**config.mk**
```make
export PLATFORM = asap7
export DESIGN_NAME = seq_pattern_tx
export DESIGN_NICKNAME = d
export VERILOG_FILES = /design/src/rtl/seq_pkg.sv /design/src/rtl/seq_shift_reg.sv /design/src/rtl/seq_pattern_tx.sv
export SDC_FILE = /design/constraint.sdc
export NUM_CORES = 1
export LEC_CHECK = 0
export ABC_CLOCK_PERIOD_IN_PS = 523
export BUFFER_PORTS_ARGS = -buffer_cell BUFx2_ASAP7_75t_R
export CORE_MARGIN = 0.75
export CORE_UTILIZATION = 35
export CORNER = BC
export CTS_CLUSTER_SIZE = 8
export DETAILED_ROUTE_END_ITERATION = 12
export PLACE_DENSITY = 0.63
export SYNTH_ARGS = -nofsm -noshare
export SYNTH_HDL_FRONTEND = slang
export SYNTH_SLANG_ARGS = --single-unit
```
**constraint.sdc**
```tcl
# times in ps, capacitances in fF
create_clock -name clk -period 523 [get_ports clk]
set_input_delay 78.45 -clock clk [delete_from_list [all_inputs] [get_ports clk]]
set_output_delay 78.45 -clock clk [all_outputs]
set_load 0.5 [all_outputs]
```
**src/rtl/seq_pkg.sv**
```systemverilog
// Shared constants for the serial sequence path: generator FSM encodings,
// default sizing, and the detector target pattern reused by detector benches.
package seq_pkg;

   localparam logic [1:0] ST_IDLE  = 2'd0;
   localparam logic [1:0] ST_SHIFT = 2'd1;
   localparam logic [1:0] ST_DONE  = 2'd2;

   localparam int DEF_MAX_LEN = 8;
   localparam int DEF_LEN_W   = 4;
   localparam int DEF_REP_W   = 4;

   localparam logic [7:0] DET_PATTERN = 8'h0B;
   localparam logic [3:0] DET_LEN     = 4'd4;

endpackage

```
**src/rtl/seq_shift_reg.sv**
```systemverilog
// Loadable left-shift register with a selectable MSB tap at len-1 and a
// bit down-counter whose terminal flag marks the last bit of a pattern.
module seq_shift_reg
   import seq_pkg::*;
#(
   parameter int MAX_LEN = DEF_MAX_LEN,
   parameter int LEN_W   = DEF_LEN_W
)(
   input  logic               clk,
   input  logic               rst,
   input  logic               load,
   input  logic               shift,
   input  logic [MAX_LEN-1:0] din,
   input  logic [LEN_W-1:0]   len,
   output logic               tap,
   output logic               last
);

   logic [MAX_LEN-1:0] data_r;
   logic [LEN_W-1:0]   cnt_r;

   function automatic logic pick_bit(input logic [MAX_LEN-1:0] v, input logic [LEN_W-1:0] idx);
      logic r;
      r = 1'b0;
      for (int i = 0; i < MAX_LEN; i++) begin
         r = (idx == LEN_W'(i)) ? v[i] : r;
      end
      return r;
   endfunction

   // Data and bit-counter registers: load restarts a pattern, shift advances one bit
   always_ff @(posedge clk or negedge rst) begin
      if (!rst) begin
         data_r <= {MAX_LEN{1'b0}};
         cnt_r  <= {LEN_W{1'b0}};
      end else if (load) begin
         data_r <= din;
         cnt_r  <= len - LEN_W'(1);
      end else if (shift) begin
         data_r <= {data_r[MAX_LEN-2:0], 1'b0};
         cnt_r  <= cnt_r - LEN_W'(1);
      end else begin
         data_r <= data_r;
         cnt_r  <= cnt_r;
      end
   end

   assign tap  = pick_bit(data_r, len - LEN_W'(1));
   assign last = (cnt_r == {LEN_W{1'b0}});

endmodule

```
**src/rtl/seq_pattern_tx.sv**
```systemverilog
// Serial bit-pattern transmitter: sends pattern[len_eff-1:0] MSB-first, reps
// times (0 = until abort), with start/ready handshake and a done pulse.
module seq_pattern_tx
   import seq_pkg::*;
#(
   parameter int MAX_LEN = DEF_MAX_LEN,
   parameter int LEN_W   = DEF_LEN_W,
   parameter int REP_W   = DEF_REP_W
)(
   input  logic               clk,
   input  logic               rst,
   input  logic               start,
   input  logic               abort,
   input  logic [MAX_LEN-1:0] pattern,
   input  logic [LEN_W-1:0]   len,
   input  logic [REP_W-1:0]   reps,
   output logic               ready,
   output logic               busy,
   output logic               dout,
   output logic               dout_valid,
   output logic               done
);

   logic [1:0]         state_r, state_nx_s;
   logic [MAX_LEN-1:0] pat_r, pat_nx_s, ld_data_s;
   logic [LEN_W-1:0]   len_r, len_nx_s, len_eff_s, ld_len_s;
   logic [REP_W-1:0]   reps_r, reps_nx_s;
   logic               dout_r, dout_nx_s, valid_r, valid_nx_s, done_r, done_nx_s;
   logic               load_s, shift_s, tap_s, last_s;

   function automatic logic pick_bit(input logic [MAX_LEN-1:0] v, input logic [LEN_W-1:0] idx);
      logic r;
      r = 1'b0;
      for (int i = 0; i < MAX_LEN; i++) begin
         r = (idx == LEN_W'(i)) ? v[i] : r;
      end
      return r;
   endfunction

   assign len_eff_s = (len > LEN_W'(MAX_LEN)) ? LEN_W'(MAX_LEN) : len;

   // The shift register always holds the bits that follow the one on dout,
   // which is why it is loaded with the pattern pre-shifted by one.
   seq_shift_reg #(
      .MAX_LEN (MAX_LEN),
      .LEN_W   (LEN_W)
   ) u_shift (
      .clk   (clk),
      .rst   (rst),
      .load  (load_s),
      .shift (shift_s),
      .din   (ld_data_s),
      .len   (ld_len_s),
      .tap   (tap_s),
      .last  (last_s)
   );

   // Next-state and next-output decode for the IDLE/SHIFT/DONE sequencer
   always_comb begin
      state_nx_s = state_r;
      pat_nx_s   = pat_r;
      len_nx_s   = len_r;
      reps_nx_s  = reps_r;
      dout_nx_s  = 1'b0;
      valid_nx_s = 1'b0;
      done_nx_s  = 1'b0;
      load_s     = 1'b0;
      shift_s    = 1'b0;
      ld_data_s  = {pat_r[MAX_LEN-2:0], 1'b0};
      ld_len_s   = len_r;
      case (state_r)
         ST_IDLE: begin
            if (start && (len != {LEN_W{1'b0}})) begin
               state_nx_s = ST_SHIFT;
               pat_nx_s   = pattern;
               len_nx_s   = len_eff_s;
               reps_nx_s  = reps;
               dout_nx_s  = pick_bit(pattern, len_eff_s - LEN_W'(1));
               valid_nx_s = 1'b1;
               load_s     = 1'b1;
               ld_data_s  = {pattern[MAX_LEN-2:0], 1'b0};
               ld_len_s   = len_eff_s;
            end else begin
               state_nx_s = ST_IDLE;
            end
         end
         ST_SHIFT: begin
            if (abort) begin
               state_nx_s = ST_IDLE;
            end else if (!last_s) begin
               shift_s    = 1'b1;
               dout_nx_s  = tap_s;
               valid_nx_s = 1'b1;
            end else if ((reps_r == {REP_W{1'b0}}) || (reps_r > REP_W'(1))) begin
               // Back-to-back repetition: restart at the MSB with no gap cycle
               load_s     = 1'b1;
               dout_nx_s  = pick_bit(pat_r, len_r - LEN_W'(1));
               valid_nx_s = 1'b1;
               if (reps_r != {REP_W{1'b0}}) begin
                  reps_nx_s = reps_r - REP_W'(1);
               end else begin
                  reps_nx_s = reps_r;
               end
            end else begin
               state_nx_s = ST_DONE;
               done_nx_s  = 1'b1;
               reps_nx_s  = reps_r - REP_W'(1);
            end
         end
         ST_DONE: begin
            state_nx_s = ST_IDLE;
         end
         default: begin
            state_nx_s = ST_IDLE;
         end
      endcase
   end

   // State, captured transfer parameters and registered serial outputs
   always_ff @(posedge clk or negedge rst) begin
      if (!rst) begin
         state_r <= ST_IDLE;
         pat_r   <= {MAX_LEN{1'b0}};
         len_r   <= {LEN_W{1'b0}};
         reps_r  <= {REP_W{1'b0}};
         dout_r  <= 1'b0;
         valid_r <= 1'b0;
         done_r  <= 1'b0;
      end else begin
         state_r <= state_nx_s;
         pat_r   <= pat_nx_s;
         len_r   <= len_nx_s;
         reps_r  <= reps_nx_s;
         dout_r  <= dout_nx_s;
         valid_r <= valid_nx_s;
         done_r  <= done_nx_s;
      end
   end

   assign ready      = (state_r == ST_IDLE);
   assign busy       = (state_r == ST_SHIFT);
   assign dout       = dout_r;
   assign dout_valid = valid_r;
   assign done       = done_r;

endmodule
```
**asap7_excerpts/config.mk**
```make
# Excerpt of asap7/config.mk
# The design's config.mk overrides what is set with ?=.
export DONT_USE_CELLS          = *x1p*_ASAP7* *xp*_ASAP7*
export DONT_USE_CELLS          += SDF* ICG*
export IO_PLACER_H             ?= M4
export IO_PLACER_V             ?= M5
export PLACE_DENSITY ?= 0.60
export MIN_ROUTING_LAYER       ?= M2
export MIN_CLK_ROUTING_LAYER   ?= M4
export MAX_ROUTING_LAYER       ?= M7
```
**asap7_excerpts/tech.lef**
```lef
# Excerpt of asap7/lef/asap7_tech_1x_201209.lef
LAYER M2
  TYPE ROUTING ;
  DIRECTION HORIZONTAL ;
  WIDTH 0.018 ;
  PITCH 0.045 0.036 ;
END M2
LAYER M3
  TYPE ROUTING ;
  DIRECTION VERTICAL ;
  PITCH 0.036 ;
  WIDTH 0.018 ;
END M3
LAYER M4
  TYPE ROUTING ;
  DIRECTION HORIZONTAL ;
  PITCH 0.048 ;
  WIDTH 0.024 ;
END M4
LAYER M5
  TYPE ROUTING ;
  DIRECTION VERTICAL ;
  PITCH 0.048 ;
  WIDTH 0.024 ;
END M5
LAYER M6
  TYPE ROUTING ;
  DIRECTION HORIZONTAL ;
  PITCH 0.064 ;
  WIDTH 0.032 ;
END M6
LAYER M7
  TYPE ROUTING ;
  DIRECTION VERTICAL ;
  PITCH 0.064 ;
  WIDTH 0.032 ;
  TYPE ROUTING ;
  DIRECTION VERTICAL ;
END M7
# Excerpt of asap7/lef/asap7sc7p5t_28_R_1x_220121a.lef
SITE asap7sc7p5t
  CLASS CORE ;
  SIZE 0.054 BY 0.270 ;
END asap7sc7p5t
```
**asap7_excerpts/setRC.tcl**
```tcl
# Excerpt of asap7/setRC.tcl
# Resistance in kohm and capacitance in fF, per um of wire. Final timing uses extracted values instead.
set_layer_rc -layer M2 -resistance 4.62311E-02 -capacitance 1.84542E-01
set_layer_rc -layer M3 -resistance 3.63251E-02 -capacitance 1.53955E-01
set_layer_rc -layer M4 -resistance 2.03083E-02 -capacitance 1.89434E-01
set_layer_rc -layer M5 -resistance 1.93005E-02 -capacitance 1.71593E-01
set_layer_rc -layer M6 -resistance 1.18619E-02 -capacitance 1.76146E-01
set_layer_rc -layer M7 -resistance 1.25311E-02 -capacitance 1.47030E-01
set_wire_rc -signal -resistance 3.23151E-02 -capacitance 1.73323E-01
set_wire_rc -clock -resistance 5.13971E-02 -capacitance 1.44549E-01
```
**asap7_excerpts/cells.lib**
```liberty
/* An excerpt, not the whole library; the values are those that the flow read. Cells: for some kinds
   of gate, the type with the most instances after synthesis of run 1. Some cells of the worst setup
   path after synthesis of run 1 are included. Delay tables are given for some arcs of that path,
   cut to the rows and columns near its slews and loads. Of an arc's conditions, only those that set
   its delay on the path are kept. Further tables are examples, with their first few index points
   only. Units and nominal conditions, the same in each file, are given once. Other cells,
   attributes and tables are omitted. */
/* asap7/lib/NLDM/asap7sc7p5t_AO_RVT_FF_nldm_211120.lib.gz */
library (asap7sc7p5t_AO_RVT_FF_nldm_211120) {
  delay_model : table_lookup;
  capacitive_load_unit (1,ff);
  leakage_power_unit : "1pW";
  time_unit : "1ps";
  voltage_unit : "1V";
  input_threshold_pct_fall : 50;
  input_threshold_pct_rise : 50;
  nom_temperature : 0;
  nom_voltage : 0.77;
  output_threshold_pct_fall : 50;
  output_threshold_pct_rise : 50;
  slew_lower_threshold_pct_fall : 10;
  slew_lower_threshold_pct_rise : 10;
  slew_upper_threshold_pct_fall : 90;
  slew_upper_threshold_pct_rise : 90;
  operating_conditions (PVT_0P77V_0C) {
    process : 1;
    temperature : 0;
    voltage : 0.77;
  }
  lu_table_template (delay_template_7x7_x1) {
    variable_1 : input_net_transition;
    variable_2 : total_output_net_capacitance;
  }
  cell (AO21x1_ASAP7_75t_R) {
    area : 0.08748;
    leakage_power () {
      value : 82.0151;
    }
    pin (Y) {
      direction : output;
      function : "(A1 * A2) + (B)";
    }
    pin (A1) {
      direction : input;
      capacitance : 0.620008;
    }
    pin (A2) {
      direction : input;
      capacitance : 0.634173;
    }
    pin (B) {
      direction : input;
      capacitance : 0.634463;
    }
  }
  cell (AO22x2_ASAP7_75t_R) {
    area : 0.1458;
    pin (Y) {
      direction : output;
      function : "(A1 * A2) + (B1 * B2)";
      timing () {
        related_pin : "B1";
        timing_sense : positive_unate;
        timing_type : combinational;
        when : "(!A1 * A2 * B2)";
        cell_rise (delay_template_7x7_x1) {
          index_1 ("5, 10");
          index_2 ("1.44, 2.88");
          values ( \
            "15.7957, 18.4452", \
            "16.7206, 19.3644" \
          );
        }
      }
    }
    pin (A1) {
      direction : input;
      capacitance : 0.572704;
    }
    pin (A2) {
      direction : input;
      capacitance : 0.622443;
    }
    pin (B1) {
      direction : input;
      capacitance : 0.609381;
    }
    pin (B2) {
      direction : input;
      capacitance : 0.648766;
    }
  }
}
/* asap7/lib/NLDM/asap7sc7p5t_INVBUF_RVT_FF_nldm_220122.lib.gz */
library (asap7sc7p5t_INVBUF_RVT_FF_nldm_211120) {
  cell (INVx1_ASAP7_75t_R) {
    area : 0.04374;
    leakage_power () {
      value : 32.6162;
    }
    pin (Y) {
      direction : output;
      function : "!A";
    }
    pin (A) {
      direction : input;
      capacitance : 0.683716;
    }
  }
}
/* asap7/lib/NLDM/asap7sc7p5t_OA_RVT_FF_nldm_211120.lib.gz */
library (asap7sc7p5t_OA_RVT_FF_nldm_211120) {
  lu_table_template (delay_template_7x7_x1) {
    variable_1 : input_net_transition;
    variable_2 : total_output_net_capacitance;
  }
  cell (OA211x2_ASAP7_75t_R) {
    area : 0.11664;
    leakage_power () {
      value : 109.87;
    }
    pin (Y) {
      direction : output;
      function : "(A1 * B * C) + (A2 * B * C)";
      timing () {
        related_pin : "C";
        timing_sense : positive_unate;
        timing_type : combinational;
        when : "(A1 * A2 * B)";
        cell_fall (delay_template_7x7_x1) {
          index_1 ("20, 40");
          index_2 ("1.44, 2.88");
          values ( \
            "31.9513, 34.8739", \
            "39.046, 41.9706" \
          );
        }
      }
    }
    pin (A1) {
      direction : input;
      capacitance : 0.541166;
    }
    pin (A2) {
      direction : input;
      capacitance : 0.570419;
    }
    pin (B) {
      direction : input;
      capacitance : 0.437017;
    }
    pin (C) {
      direction : input;
      capacitance : 0.447261;
    }
  }
}
/* asap7/lib/NLDM/asap7sc7p5t_SIMPLE_RVT_FF_nldm_211120.lib.gz */
library (asap7sc7p5t_SIMPLE_RVT_FF_nldm_250407) {
  lu_table_template (delay_template_7x7) {
    variable_1 : input_net_transition;
    variable_2 : total_output_net_capacitance;
  }
  cell (AND3x1_ASAP7_75t_R) {
    area : 0.08748;
    cell_leakage_power : 64.4823;
    leakage_power () {
      value : 64.4823;
    }
    pin (Y) {
      direction : output;
      function : "(A * B * C)";
    }
    pin (A) {
      direction : input;
      capacitance : 0.653322;
    }
    pin (B) {
      direction : input;
      capacitance : 0.612447;
    }
    pin (C) {
      direction : input;
      capacitance : 0.645417;
    }
  }
  cell (NAND2x2_ASAP7_75t_R) {
    area : 0.1458;
    pin (Y) {
      direction : output;
      function : "(!A) + (!B)";
      timing () {
        related_pin : "B";
        timing_sense : negative_unate;
        timing_type : combinational;
        cell_rise (delay_template_7x7) {
          index_1 ("10, 20, 40");
          index_2 ("2.88, 5.76");
          values ( \
            "10.0419, 14.0515", \
            "12.9648, 17.418", \
            "17.103, 22.9483" \
          );
        }
      }
    }
    pin (A) {
      direction : input;
      capacitance : 2.09909;
    }
    pin (B) {
      direction : input;
      capacitance : 2.22176;
    }
  }
  cell (OR4x2_ASAP7_75t_R) {
    area : 0.11664;
    pin (Y) {
      direction : output;
      function : "(A) + (B) + (C) + (D)";
      timing () {
        related_pin : "C";
        timing_sense : positive_unate;
        timing_type : combinational;
        cell_fall (delay_template_7x7) {
          index_1 ("5, 10");
          index_2 ("5.76, 11.52");
          values ( \
            "39.6615, 48.251", \
            "40.5636, 49.1541" \
          );
        }
      }
    }
    pin (A) {
      direction : input;
      capacitance : 0.656953;
    }
    pin (B) {
      direction : input;
      capacitance : 0.61397;
    }
    pin (C) {
      direction : input;
      capacitance : 0.611683;
    }
    pin (D) {
      direction : input;
      capacitance : 0.629715;
    }
  }
}
/* asap7/lib/NLDM/asap7sc7p5t_SEQ_RVT_FF_nldm_220123.lib */
library (asap7sc7p5t_SEQ_RVT_FF_nldm_220123) {
  power_lut_template (passive_power_template_7x1) {
    variable_1 : input_transition_time;
  }
  cell (DFFASRHQNx1_ASAP7_75t_R) {
    area : 0.37908;
    leakage_power () {
      value : 190.671;
    }
    pin (QN) {
      direction : output;
      function : "IQN";
    }
    pin (CLK) {
      direction : input;
      capacitance : 0.503152;
      internal_power () {
        when : "(!D * !RESETN * !SETN * !QN)";
        rise_power (passive_power_template_7x1) {
          index_1 ("5, 10");
          values ( \
            "0.3345, 0.32966" \
          );
        }
      }
    }
    pin (D) {
      direction : input;
      capacitance : 0.623429;
    }
    pin (RESETN) {
      direction : input;
      capacitance : 0.802909;
    }
    pin (SETN) {
      direction : input;
      capacitance : 1.16446;
    }
    ff (IQN,IQNN) {
      clear : "!SETN";
      clocked_on : "CLK";
      next_state : "!D";
      preset : "!RESETN";
    }
  }
}
```
Word level (Yosys, flattened, before mapping)
Index checks and enable logic that the tools add are counted.
Word-level totals
  register bits after elaboration: 33
  input port bits: 20
  output and inout bits: 5
  word-level logic and storage cells: 123
Cells by class
  add/sub/neg operators: 5
  magnitude comparators: 2
  equal/unequal tests: 28
  mux-type cells: 64
  reduce and logical (&&, ||, !) cells: 15
Operators with widths (count)
  == test 4 x 3 -> 1 bit (second input constant): 12
  2-to-1 mux 1 bit: 42
  2-to-1 mux 4 bit: 10
  2-to-1 mux 8 bit: 4
  == test 4 x 2 -> 1 bit (second input constant): 6
  logical NOT 4 bit: 5
  subtractor 4 x 1 -> 4 bit (second input constant): 5
  == test 4 x 1 -> 1 bit (second input constant): 3
  case mux 4 bit (2 select lines): 1
  nonzero test 4 bit: 2
  2-to-1 mux 2 bit: 3
  inequality test 3 x 2 -> 1 bit (second input constant): 2
  case mux 1 bit (2 select lines): 3
  AND reduction 5 bit: 1
  greater-than comparator 4 x 1 -> 1 bit (second input constant): 1
  greater-than comparator 4 bit (second input constant): 1
  inequality test 2 x 1 -> 1 bit (second input constant): 2
  case mux 2 bit (2 select lines): 1
  AND reduction 2 bit: 2
  nonzero test 2 bit: 2
  inequality test 3 bit (second input constant): 1
  == test 2 x 1 -> 1 bit (second input constant): 1
  logical NOT 2 bit: 1
  inequality test 2 bit (second input constant): 1
  other kinds (2): 2

Longest topological paths before layout
Gate-level depths: netlist of run 1.
  depth after elaboration: 17
  gate-level depth with buffers: 9
  gate-level depth less buffers: 8

By module
From an unflattened synthesis of run 1, not the netlist that was laid out.
Unflattened totals
  cells, all modules: 218
  area total of the unflattened synthesis: 29.291 um^2
Modules (own cells, without submodules)
  seq_pattern_tx: instances 1, cells an instance 131, area an instance 17.511 um^2, sequential area each 7.961 um^2
  seq_shift_reg: instances 1, cells an instance 87, area an instance 11.781 um^2, sequential area each 4.549 um^2

Least setup slack after synthesis of run 1
Ideal clock, no wire load.
  kind: in2reg
  start: input port len[0]
  end: register dout_r (netlist: dout)
  library setup time: 14.7 ps
  arrival: 253.8 ps
  required time: 508.3 ps
  slack: 254.5 ps
  stages on the path: 8
  path buffers: 1
  path through: BUFx6f -> OR4x2 -> NAND2x2 -> AOI22x1 -> OA211x2 -> OAI22x1 -> AO31x2 -> AO22x2
Between the ends
  longest elaborated chain between the ends: 17
  elaborated cells on any way between the ends: 44
  classes of those cells: 2 x add/sub; 1 x order compare; 14 x eq/ne; 23 x mux; 4 x reduce/logical
Ends and longest elaborated chain
  from (decl): RTL line seq_pattern_tx.sv:15  | input logic [LEN_W-1:0] len,
  greater-than comparator 4 bit or nonzero test 4 bit (tied branches): RTL line seq_pattern_tx.sv:40, seq_pattern_tx.sv:73
  2-to-1 mux 4 bit or logical AND 1 bit (tied branches): RTL line seq_pattern_tx.sv:40, seq_pattern_tx.sv:73
  2-to-1 mux 4 bit (2 in series)
  subtractor 4 x 1 -> 4 bit: RTL line seq_shift_reg.sv:48  | assign tap = pick_bit(data_r, len - LEN_W'(1));
  logical NOT 4 bit: RTL line seq_shift_reg.sv:26  | r = (idx == LEN_W'(i)) ? v[i] : r;
  2-to-1 mux 1 bit (8 in series): RTL line seq_shift_reg.sv:26
  2-to-1 mux 1 bit: RTL line seq_pattern_tx.sv:90  | end else if (!last_s) begin
  2-to-1 mux 1 bit: RTL line seq_pattern_tx.sv:88  | if (abort) begin
  case mux 1 bit (2 select lines) *: RTL line seq_pattern_tx.sv:71  | case (state_r)
  net dout_nx_s: RTL line seq_pattern_tx.sv:28  | logic dout_r, dout_nx_s, valid_r, valid_nx_s, done_r, done_nx_s;
  to (signal assigned): RTL line seq_pattern_tx.sv:134  | dout_r <= dout_nx_s;
  to (decl): RTL line seq_pattern_tx.sv:28
Mark *: on every way through the listed nets, which the timed path passes. The rest lies on a longest branch.
A chain may end at the register's enable or synchronous reset.

Final worst setup path of run 1
Ends and elaborated chain as after synthesis.

Use of the excerpt's cells after synthesis of run 1
Cells by type
  INVx1: count 35, total area 1.531 um^2
  DFFASRHQNx1: count 32, total area 12.131 um^2
  AO21x1: count 29, total area 2.537 um^2
  OA211x2: count 14, total area 1.633 um^2
  AND3x1: count 10, total area 0.875 um^2
  AO22x2: count 1, total area 0.146 um^2
  NAND2x2: count 1, total area 0.146 um^2
  OR4x2: count 1, total area 0.117 um^2
  types not in the excerpt (30): count 87, total area 9.477 um^2
  all cells: count 210, total area 28.591 um^2

Cell delays on the worst setup path before layout of run 1
Ideal clock, no wire load.
Launch
  kind: in2reg
  arrival at the input port: 78.4 ps
Arcs
  BUFx6f: timing arc A to Y, edges fall to fall, input slew 0.0 ps, fanout 9, load 6.78 fF, cell delay 12.1 ps
  OR4x2: timing arc C to Y, edges fall to fall, input slew 9.1 ps, fanout 7, load 6.64 fF, cell delay 41.7 ps
  NAND2x2: timing arc B to Y, edges fall to rise, input slew 25.5 ps, fanout 6, load 5.07 fF, cell delay 17.8 ps
  AOI22x1: timing arc B1 to Y, edges rise to fall, input slew 21.8 ps, fanout 8, load 6.89 fF, cell delay 23.1 ps
  OA211x2: timing arc C to Y, edges fall to fall, input slew 39.7 ps, fanout 1, load 1.33 fF, cell delay 38.7 ps
  OAI22x1: timing arc A2 to Y, edges fall to rise, input slew 11.2 ps, fanout 1, load 1.16 fF, cell delay 10.4 ps
  AO31x2: timing arc A2 to Y, edges rise to rise, input slew 18.4 ps, fanout 1, load 0.61 fF, cell delay 16.9 ps
  AO22x2: timing arc B1 to Y, edges rise to rise, input slew 7.4 ps, fanout 1, load 0.62 fF, cell delay 14.7 ps
End of the path
  arrival: 253.8 ps
  required time: 508.3 ps
  slack: 254.5 ps

==> results of run 1 <==
-- cell type report --
| type | count | area, um^2 |
|---|---|---|
| fillers | 433 | 46.6 |
| multi-input cells | 132 | 13.9 |
| flip-flops and latches | 32 | 12.1 |
| well taps | 66 | 1.92 |
| repair buffers | 24 | 1.75 |
| inverters | 37 | 1.68 |
| tie cells | 32 | 1.40 |
| clock buffers | 7 | 0.831 |
| clock inverters | 1 | 0.102 |
-- flip-flops by register name, indices dropped and copies added, names as in the netlist --
register / count
reps_r: 4
state_r: 2
u_shift.cnt_r: 4
dout_valid: 1
pat_r: 8
len_r: 4
dout: 1
u_shift.data_r: 7
done: 1
-- power by group --
| group | internal (mW) | switching (mW) | total [mW] |
|---|---|---|---|
| registers | 0.125 | 0.0288 | 0.153 |
| logic | 0.0813 | 0.0804 | 0.162 |
| clock network | 0.0402 | 0.0344 | 0.0746 |
| total | 0.246 | 0.144 | 0.390 |
-- per-layer routing --
metal | share of wire [%] | global-route usage (%) | up-vias
M1 | - | - | 805
M2 | 41 | 14.9 | 1150
M3 | 49 | 12.4 | 111
M4 | 8.2 | 2.12 | 17
M5 | 1.6 | 1.56 | 0
M6 | 0 | 0 | 0
M7 | 0 | 0 | -
-- cell usage after synthesis (3+ instances only) --
| library cell | count | share of area, % |
|---|---|---|
| OAI22x1 | 3 | 1.5 |
| AND3x1 | 10 | 3.1 |
| OR2x2 | 5 | 1.5 |
| NOR2x1 | 6 | 1.8 |
| DFFASRHQNx1 | 32 | 42 |
| AO221x1 | 3 | 1.5 |
| AND4x1 | 3 | 1.1 |
| BUFx2 | 3 | 0.76 |
| OA21x2 | 6 | 2.1 |
| AO21x1 | 29 | 8.9 |
| OA211x2 | 14 | 5.7 |
| AOI21x1 | 3 | 1.2 |
| AOI22x1 | 5 | 2.5 |
| INVx1 | 35 | 5.4 |
| AND2x2 | 9 | 2.8 |
| OR3x1 | 3 | 0.92 |
| AO21x2 | 4 | 1.4 |
| NAND2x1 | 10 | 3.1 |
-- worst paths after layout --
| kind | from | to | slack [ps] |
|---|---|---|---|
| setup reg to reg | state_r[0] | dout | 267 |
| hold / removal | u_shift.cnt_r[3] | u_shift.cnt_r[3] | 43 |
| min in group asynchronous | rst | done | 54 |
| setup / recovery | len[0] | dout | 251 |
| hold reg to reg | u_shift.cnt_r[3] | u_shift.cnt_r[3] | 43 |
| max in group asynchronous | rst | u_shift.data_r[5] | 448 |
-- cell families after synthesis --
kind of cell | count (synthesis) | synth area share [%]
AND/OR/NAND/NOR | 55 | 18.3
buffers and inverters | 45 | 8.67
flip-flops | 32 | 42.4
XOR/XNOR | 2 | 1.12
AO/OA/AOI/OAI | 75 | 29.4
other | 1 | 0.153
-- per-stage QoR --
stage | setup slack, ps | power [mW] | area [um^2]
detailed placement | 216 | 0.317 | 32.8
floorplan | 255 | 0.296 | 29.9
CTS | 256 | 0.390 | 33.8
global placement | 218 | 0.317 | 32.8
global route | 249 | 0.404 | 33.8
finish | 251 | 0.390 | 33.8
==> impl_metrics.env, run 1 <==
export IMPL_outcome="complete, no violations"
export IMPL_synth_cell_types=38
export IMPL_relSlewSlack_pct=68.2
export IMPL_drc_errors=0
export IMPL_max_cap_viol_count=0
export IMPL_cts_tree="done"
export IMPL_arrival_ps=297
export IMPL_drtIter0Drc=45
export IMPL_route_m3_wl_um=268
export IMPL_grt_max_degree=33
export IMPL_grt_overflow=0
export IMPL_wl_m4_um=45
export IMPL_hold_ws_ps=43.3
export IMPL_clock_sinks=32
export IMPL_layoutNonFillerInstCount=331
export IMPL_area_delta_synth_final_pct=18.1
export IMPL_max_vdd_ir_drop_uv=2340
export IMPL_drt_m2_wl_um=224
export IMPL_setup_tns_ps=0
export IMPL_clk_latency_ps=39
export IMPL_max_stage_delay_ps=45
export IMPL_placementRows=33
export IMPL_synthArstFlopShare_pct=100
export IMPL_fin_nets=284
export IMPL_dieHeight_um=10.5
export IMPL_ant_nets=0
export IMPL_critPathCaptureType="flip-flop"
export IMPL_period_needed_ps=272
export IMPL_gp_congestion=0.553
export IMPL_vias_per_cell=6.29
export IMPL_rsz0062_at_grt="false"
export IMPL_drive_gt1_share_pct=30.9
export IMPL_core_area_um2=80.4
export IMPL_post_place_cells=323
export IMPL_cts_setup_buffers=0
export IMPL_crit_fanout=15
export IMPL_worstPathCellList="BUFx2 > OR4x2 > NAND2x2 > AOI22x1 > OA211x2 > OAI22x1 > AO31x2 > AO22x2"
export IMPL_syn_area_um2=28.6
export IMPL_hold_viol=0
export IMPL_final_common_cell="INVx1"
export IMPL_tightest_slew_ps=102
export IMPL_ctsHoldBuffers=0
export IMPL_grt_usage_pct=6.34
export IMPL_power_leakage_nw=15.4
export IMPL_ys_ff_latch=32
export IMPL_initial_utilization_pct=35.6
export IMPL_syn_avg_cell_area_um2=0.136
export IMPL_clock_fmax_ghz=3.67
export IMPL_final_core_util_pct=42.0
export IMPL_power_density_nw_per_um2=11500
export IMPL_die_w_um=10.5
export IMPL_clk_path_buf_depth=2
export IMPL_worstPathRequired_ps=548
export IMPL_slew_violations=0
export IMPL_grt_pass1_wl_um=886
export IMPL_wl_um=547
export IMPL_antenna_cells=0
export IMPL_vias=2083
export IMPL_skew_ps=4.46
export IMPL_cp_num_buf_inv=1
export IMPL_boundaryPins=25
export IMPL_crit_type="in -> reg"
export IMPL_portBuffers=24
export IMPL_startpoint_type="input port"
export IMPL_cts_clk_slew_worst_paths_ps=26
export IMPL_cts_buffers=5
export IMPL_hold_path_class="reg -> reg"
export IMPL_synth_cells=210
export IMPL_ys_flop_type="DFFASRHQNx1"
export IMPL_wl_per_cell_um=1.65
export IMPL_final_cell_mix="INVx1, DFFASRHQNx1, TIEHIx1"
export IMPL_die_area_um2=111
export IMPL_cp_top_family="compound AO/OA/AOI/OAI gates"
export IMPL_cp_slowest_cell="OR4x2"
export IMPL_cts_htree_levels=2
export IMPL_seq_area_frac_synth_pct=42.4
export IMPL_period_share_pct=52.0
export IMPL_hpwl_um=416
export IMPL_cts_resized=0
export IMPL_yosysWarnings=1
export IMPL_root_buffer="BUFx2"
export IMPL_firstDrtPassIters=2
export IMPL_r2r_cells=7
export IMPL_path_depth=8
export IMPL_grt_pass1_vias=1841
export IMPL_holdPathStages=1
export IMPL_setup_violations=0
No activity file was read; power rests on OpenSTA's default activity.
==> run 2, diff against run 1 <==
ABC_AREA = 1   (was not set)
ABC_CLOCK_PERIOD_IN_PS = 260   (was 523)
clock period = 260 ps   (was 523 ps; I/O delays follow)
==> run 2 against run 1 <==
  * Synthesized cell count increased by 12%
  * Utilization increased by 0.41 points
  * Final cell count increased by 9.4%
  * Wire length increased by 4.6%
  * Sequential share of layout area decreased by 2.6 points
  * Critical endpoint is now u_shift.cnt_r[1]
  * Hold slack got worse by 28 ps
  * Setup slack got worse by 230 ps
  * Via count increased by 2.6%
  * Critical path depth unchanged
  * Largest cell class unchanged
  * Sequential power increased by 100%
==> impl_metrics.env, run 2 <==
export IMPL_arrival_ps=267
export IMPL_period_share_pct=92.9
export IMPL_cts_htree_levels=2
export IMPL_yosysWarnings=1
export IMPL_synth_top_area_share_pct=39.2
export IMPL_grt_overflow=0
export IMPL_drtIter0Drc=49
export IMPL_drive_gt1_share_pct=27.6
export IMPL_startpoint_type="flip-flop"
export IMPL_cts_resized=0
export IMPL_tightest_slew_ps=105
export IMPL_pwr_share_comb_pct=45.7
export IMPL_syn_area_um2=30.9
export IMPL_switching_share_pct=40.0
export IMPL_largest_register_ffs=8
export IMPL_boundaryPins=25
export IMPL_grt_pass1_wl_um=957
export IMPL_route_m3_wl_um=281
export IMPL_firstDrtPassIters=4
export IMPL_drc_errors=0
export IMPL_p_int_mw=0.480
export IMPL_wl_per_cell_um=1.58
export IMPL_cts_setup_buffers=0
export IMPL_drt_m2_wl_um=244
export IMPL_gp_congestion=0.562
export IMPL_clk_latency_ps=37
export IMPL_num_fill_cells=476
export IMPL_cp_top_family="simple AND/OR/NAND/NOR gates"
export IMPL_area_delta_synth_final_pct=17.6
export IMPL_crit_fanout=13
export IMPL_initial_utilization_pct=36.1
export IMPL_synth_most_common_cell="INVx1"
export IMPL_grt_pass1_vias=2084
export IMPL_slew_violations=0
export IMPL_vias=2137
export IMPL_clock_fmax_ghz=4.14
export IMPL_dieHeight_um=10.9
export IMPL_max_stage_delay_ps=62
export IMPL_cts_buffers=5
export IMPL_ys_flop_type="DFFASRHQNx1"
export IMPL_wl_m4_um=26
export IMPL_seq_area_um2=12.1
export IMPL_grt_max_degree=33
export IMPL_ys_ff_latch=32
export IMPL_wl_um=572
export IMPL_grtUsagem3_pct=12.1
export IMPL_yosys_top_cells_area="DFFASRHQNx1, AO21x1, NOR2x1"
export IMPL_grtUsagem2_pct=14.4
export IMPL_cts_tree="done"
export IMPL_max_cap_viol_count=0
export IMPL_multi_input_comb_area_um2=16.2
export IMPL_core_area_um2=85.8
export IMPL_antenna_cells=0
export IMPL_power_frac_clock_pct=16.0
export IMPL_synth_area_leader_cell="DFFASRHQNx1"
export IMPL_clock_sinks=32
export IMPL_crit_type="reg -> reg"
export IMPL_max_vdd_ir_drop_uv=4190
export IMPL_power_leakage_nw=16.8
export IMPL_ctsHoldBuffers=0
export IMPL_root_buffer="BUFx2"
export IMPL_worstPathCellList="NAND2x2 > NOR2x2 > NAND2x2 > INVx3 > NOR2x1 > INVx1 > AO21x1 > NAND2x1"
export IMPL_fin_nets=313
export IMPL_seq_area_frac_synth_pct=39.2
export IMPL_clk_path_buf_depth=2
export IMPL_outcome="complete, no violations"
export IMPL_path_common_cell="NAND2x2"
export IMPL_synthArstFlopShare_pct=100
export IMPL_worstPathRequired_ps=285
export IMPL_final_common_cell="INVx1"
export IMPL_synth_cells=235
export IMPL_cts_clk_slew_worst_paths_ps=23
export IMPL_portBuffers=24
export IMPL_placementRows=34
export IMPL_setup_violations=0
export IMPL_design_power_total_mw=0.800
export IMPL_cp_num_buf_inv=2
export IMPL_hold_path_class="in -> async"
export IMPL_seq_power_share_pct=38.3
export IMPL_critPathCaptureType="flip-flop"
export IMPL_relSlewSlack_pct=67.3
export IMPL_p_sw_mw=0.320
export IMPL_synth_cell_types=34
export IMPL_syn_avg_cell_area_um2=0.132
export IMPL_grt_m4_usage_pct=1.54
export IMPL_cp_slowest_cell="DFFASRHQNx1"
export IMPL_hold_viol=0
export IMPL_top_usage_layer="M2"
export IMPL_top_regs="pat_r x8, u_shift.data_r x7"
export IMPL_grt_usage_pct=6.16
export IMPL_synthTopCellsByCount="INVx1, DFFASRHQNx1, AO21x1"
export IMPL_ant_nets=0
export IMPL_setup_tns_ps=0
export IMPL_final_cell_mix="INVx1, DFFASRHQNx1, TIEHIx1"
export IMPL_skew_ps=2.77
export IMPL_r2r_slack_ps=18
export IMPL_hpwl_um=456
export IMPL_vias_per_cell=5.90
export IMPL_registers_top_by_ff_count="pat_r"
export IMPL_rsz0062_at_grt="false"
export IMPL_die_w_um=10.9
export IMPL_power_density_nw_per_um2=22000
export IMPL_die_area_um2=119
export IMPL_period_needed_ps=242
run 2: worst paths after layout:
path | start | to | cells past startpoint
min in group clk | pattern[0] | pat_r[0] | 2
max in group asynchronous | rst | reps_r[3] | 1
setup reg to reg | state_r[1] | u_shift.cnt_r[1] | 8
hold reg to reg | reps_r[3] | reps_r[3] | 1
setup / recovery | state_r[1] | u_shift.cnt_r[1] | 8
hold / removal | rst | u_shift.data_r[1] | 1
run 2: cells by family after synthesis:
| group | Yosys count | share of synthesized area [%] |
|---|---|---|
| simple gates | 79 | 26.0 |
| compound gates | 73 | 25.8 |
| buf+inv | 49 | 8.30 |
| flops | 32 | 39.2 |
| xor+xnor | 1 | 0.519 |
| other cells | 1 | 0.141 |
run 2: routing by layer:
layer | part of all wire [%] | vias to the layer above
M7 | 0 | -
M6 | 0 | 0
M5 | 3.1 | 0
M4 | 4.5 | 27
M3 | 49 | 70
M2 | 43 | 1191
M1 | - | 849
run 2: worst register-to-register path: cells and delay by family (launching register included):
kind | cells | stage delay (ps)
simple gates | 5 | 87
flops | 1 | 62
buf+inv | 2 | 52
compound gates | 1 | 29
run 2: area by class of cell:
class | instances | area share [%]
sequential | 32 | 33.3
clock buffer | 7 | 1.96
tap | 68 | 5.45
inverter | 44 | 5.65
timing repair buffer | 25 | 5.05
clock inverter | 1 | 0.200
multi-input combinational | 153 | 44.5
tie | 32 | 3.85
run 2: power by group through the flow:
stage | logic, mW | clock network [mW] | registers [mW]
after floorplan | 0.325 | 0 | 0.304
after global placement | 0.364 | 0 | 0.312
after detailed placement | 0.365 | 0 | 0.313
after CTS | 0.366 | 0.130 | 0.307
after global routing | 0.386 | 0.136 | 0.311
final | 0.366 | 0.128 | 0.306
run 2: through the flow:
stage / std cells / instance area (um^2) / utilization (%) / setup slack, ps / hold slack (ps)
2_1_floorplan: 266 / 32.3 / - / 44.0 / 22.1
3_3_place_gp: 354 / 35.6 / 41.5 / 19.0 / 41.5
3_5_place_dp: 354 / 35.6 / 41.5 / 15.5 / 41.4
4_1_cts: 362 / 36.4 / 42.4 / 19.8 / 15.0
5_1_grt: 362 / 36.4 / 42.4 / 10.5 / 13.8
6_report: 362 / 36.4 / 42.4 / 18.4 / 15.4
==> run 3, diff against run 2 <==
--- a/config.mk
+++ b/config.mk
@@ -10,2 +10,3 @@
 export BUFFER_PORTS_ARGS = -buffer_cell BUFx2_ASAP7_75t_R
+export CORE_ASPECT_RATIO = 1.4
 export CORE_MARGIN = 0.75
==> constraint.sdc (replaced) <==
# times in ps, capacitances in fF
create_clock -name clk -period 260 [get_ports clk]
set_input_delay 13 -clock clk [delete_from_list [all_inputs] [get_ports clk]]
set_output_delay 13 -clock clk [all_outputs]
set_load 0.5 [all_outputs]
==> run 3 against run 2 <==
  * Final area increased by 4.9%
  * First-iteration DRC count fell by 16%
  * Setup slack improved by 9.9 ps
  * Sequential share of layout area is 1.6 points lower
  * Non-clock buffer count is 18 higher
  * Largest cell class unchanged
  * Highest routed layer unchanged
==> impl_metrics.env, run 3 (synthesized netlist as in run 2, its figures left out) <==
export IMPL_clk_latency_ps=42
export IMPL_cts_clk_slew_worst_paths_ps=17
export IMPL_setup_tns_ps=0
export IMPL_dieHeight_um=12.6
export IMPL_skew_ps=2.99
export IMPL_grt_usage_pct=6.40
export IMPL_num_fill_cells=461
export IMPL_critPathCaptureType="flip-flop"
export IMPL_registers_top_by_ff_count="pat_r"
export IMPL_drc_errors=0
export IMPL_seq_area_um2=12.1
export IMPL_arrival_ps=262
export IMPL_die_area_um2=119
export IMPL_hp_start="pattern[5]"
export IMPL_worstReg2RegStart="state_r[1]"
export IMPL_crit_type="reg -> reg"
export IMPL_tightest_slew_ps=107
export IMPL_r2r_slack_ps=28
export IMPL_gp_congestion=0.573
export IMPL_hold_viol=0
export IMPL_period_needed_ps=232
export IMPL_setup_violations=0
export IMPL_max_cap_viol_count=0
export IMPL_boundaryPins=25
export IMPL_root_buffer="BUFx4"
export IMPL_grt_pass1_wl_um=948
export IMPL_initial_utilization_pct=36.1
export IMPL_r2r_end="dout"
export IMPL_portBuffers=24
export IMPL_layoutNonFillerInstCount=392
export IMPL_hpwl_um=463
export IMPL_final_cell_mix="BUFx2, INVx1, DFFASRHQNx1, TIEHIx1, AO21x1"
export IMPL_slew_violations=0
export IMPL_drive_gt1_share_pct=31.7
export IMPL_clock_fmax_ghz=4.31
export IMPL_rsz0062_at_grt="false"
export IMPL_wl_um=580
export IMPL_drtIter0Drc=41
export IMPL_area_delta_synth_final_pct=23.4
export IMPL_cts_buffers=5
export IMPL_multi_input_comb_area_um2=16.2
export IMPL_crit_fanout=6
export IMPL_placementRows=40
export IMPL_r2r_cells=11
export IMPL_outcome="complete, no violations"
export IMPL_clk_path_buf_depth=2
export IMPL_antenna_cells=0
export IMPL_cts_tree="done"
export IMPL_clock_sinks=32
export IMPL_cts_htree_levels=2
export IMPL_cts_resized=0
export IMPL_fin_nets=331
export IMPL_vias_per_cell=5.58
export IMPL_firstDrtPassIters=2
export IMPL_final_common_cell="BUFx2"
export IMPL_die_w_um=9.44
export IMPL_period_share_pct=89.1
export IMPL_core_area_um2=85.7
export IMPL_wl_per_cell_um=1.48
export IMPL_grt_overflow=0
export IMPL_grt_pass1_vias=2079
export IMPL_max_vdd_ir_drop_uv=5310
export IMPL_relSlewSlack_pct=66.6
export IMPL_cts_setup_buffers=0
export IMPL_holdPathEnd="pat_r[5]"
export IMPL_power_leakage_nw=17.8
export IMPL_worstPathRequired_ps=290
export IMPL_post_place_cells=367
export IMPL_hold_path_class="in -> reg"
export IMPL_power_density_nw_per_um2=21600
export IMPL_ctsHoldBuffers=17
export IMPL_ant_nets=0
export IMPL_holdPathStages=4
export IMPL_critPathLaunch="state_r[1]"
export IMPL_startpoint_type="flip-flop"
export IMPL_largest_register_ffs=8
export IMPL_placed_cell_area_um2=36.0
export IMPL_vias=2186
export IMPL_top_regs="pat_r x8, u_shift.data_r x7"
export IMPL_grt_max_degree=32
export IMPL_stdcell_area_um2=38.2
## run 3: cell count changes in the layout (fill, tap and decap cells not counted)
cell	before	now
BUFx12	0	1
BUFx2	29	42
BUFx3	1	2
BUFx4	0	5
BUFx8	2	0
## run 3: worst max path at each step
stage	end	slack (ps)
floorplan	dout	44
global placement	dout	31
detailed placement	dout	30
CTS	dout	28
global route	dout	18
finish	dout	28
## run 3: power by group
group          switching (mW)  internal, mW  total (mW)
clock                  0.0672        0.0786       0.146
combinational           0.199         0.173       0.372
sequential             0.0561         0.251       0.307
total                   0.323         0.502       0.825
## run 3: layout make-up
class                           count  share of cell area (%)
Clock buffer                        7                    2.14
Inverter                           44                    5.39
Tap cell                           80                    6.11
Timing Repair Buffer               43                    8.29
Tie cell                           32                    3.67
Sequential cell                    32                    31.8
Multi-Input combinational cell    153                    42.4
Clock inverter                      1                   0.191
## run 3: worst max-delay path: stages (launching register included)
cell	delay [ps]
DFFASRHQNx1	60
NAND2x2	20
NOR2x2	18
AOI21x1	15
NOR2x2	21
NAND2x2	19
INVx1	15
AOI21x1	12
OAI21x1	10
NOR2x1	10
AOI21x1	8
OAI21x1	9
## run 3: per-stage QoR
| step | utilization, % | setup WS, ps | power [mW] | hold WS [ps] |
|---|---|---|---|---|
| 5_1_grt | 44.5 | 18.4 | 0.855 | 0.734 |
| 6_report | 44.5 | 28.2 | 0.825 | 1.50 |
| 3_5_place_dp | 42.0 | 29.5 | 0.679 | 32.4 |
| 4_1_cts | 44.5 | 28.3 | 0.829 | 0.668 |
| 3_3_place_gp | 42.0 | 31.4 | 0.677 | 32.5 |
| 2_1_floorplan | - | 44.0 | 0.629 | -3.90 |
## run 3: layer usage
metal | share of wire, % | vias up | track usage [%] | wire [um]
M6 | 0 | 0 | 0 | 0
M2 | 35 | 1201 | 12.1 | 201
M7 | 0 | - | 0 | 0
M3 | 57 | 76 | 14.6 | 328
M4 | 5.0 | 24 | 1.60 | 29
M1 | - | 885 | - | -
M5 | 3.4 | 0 | 2.59 | 20
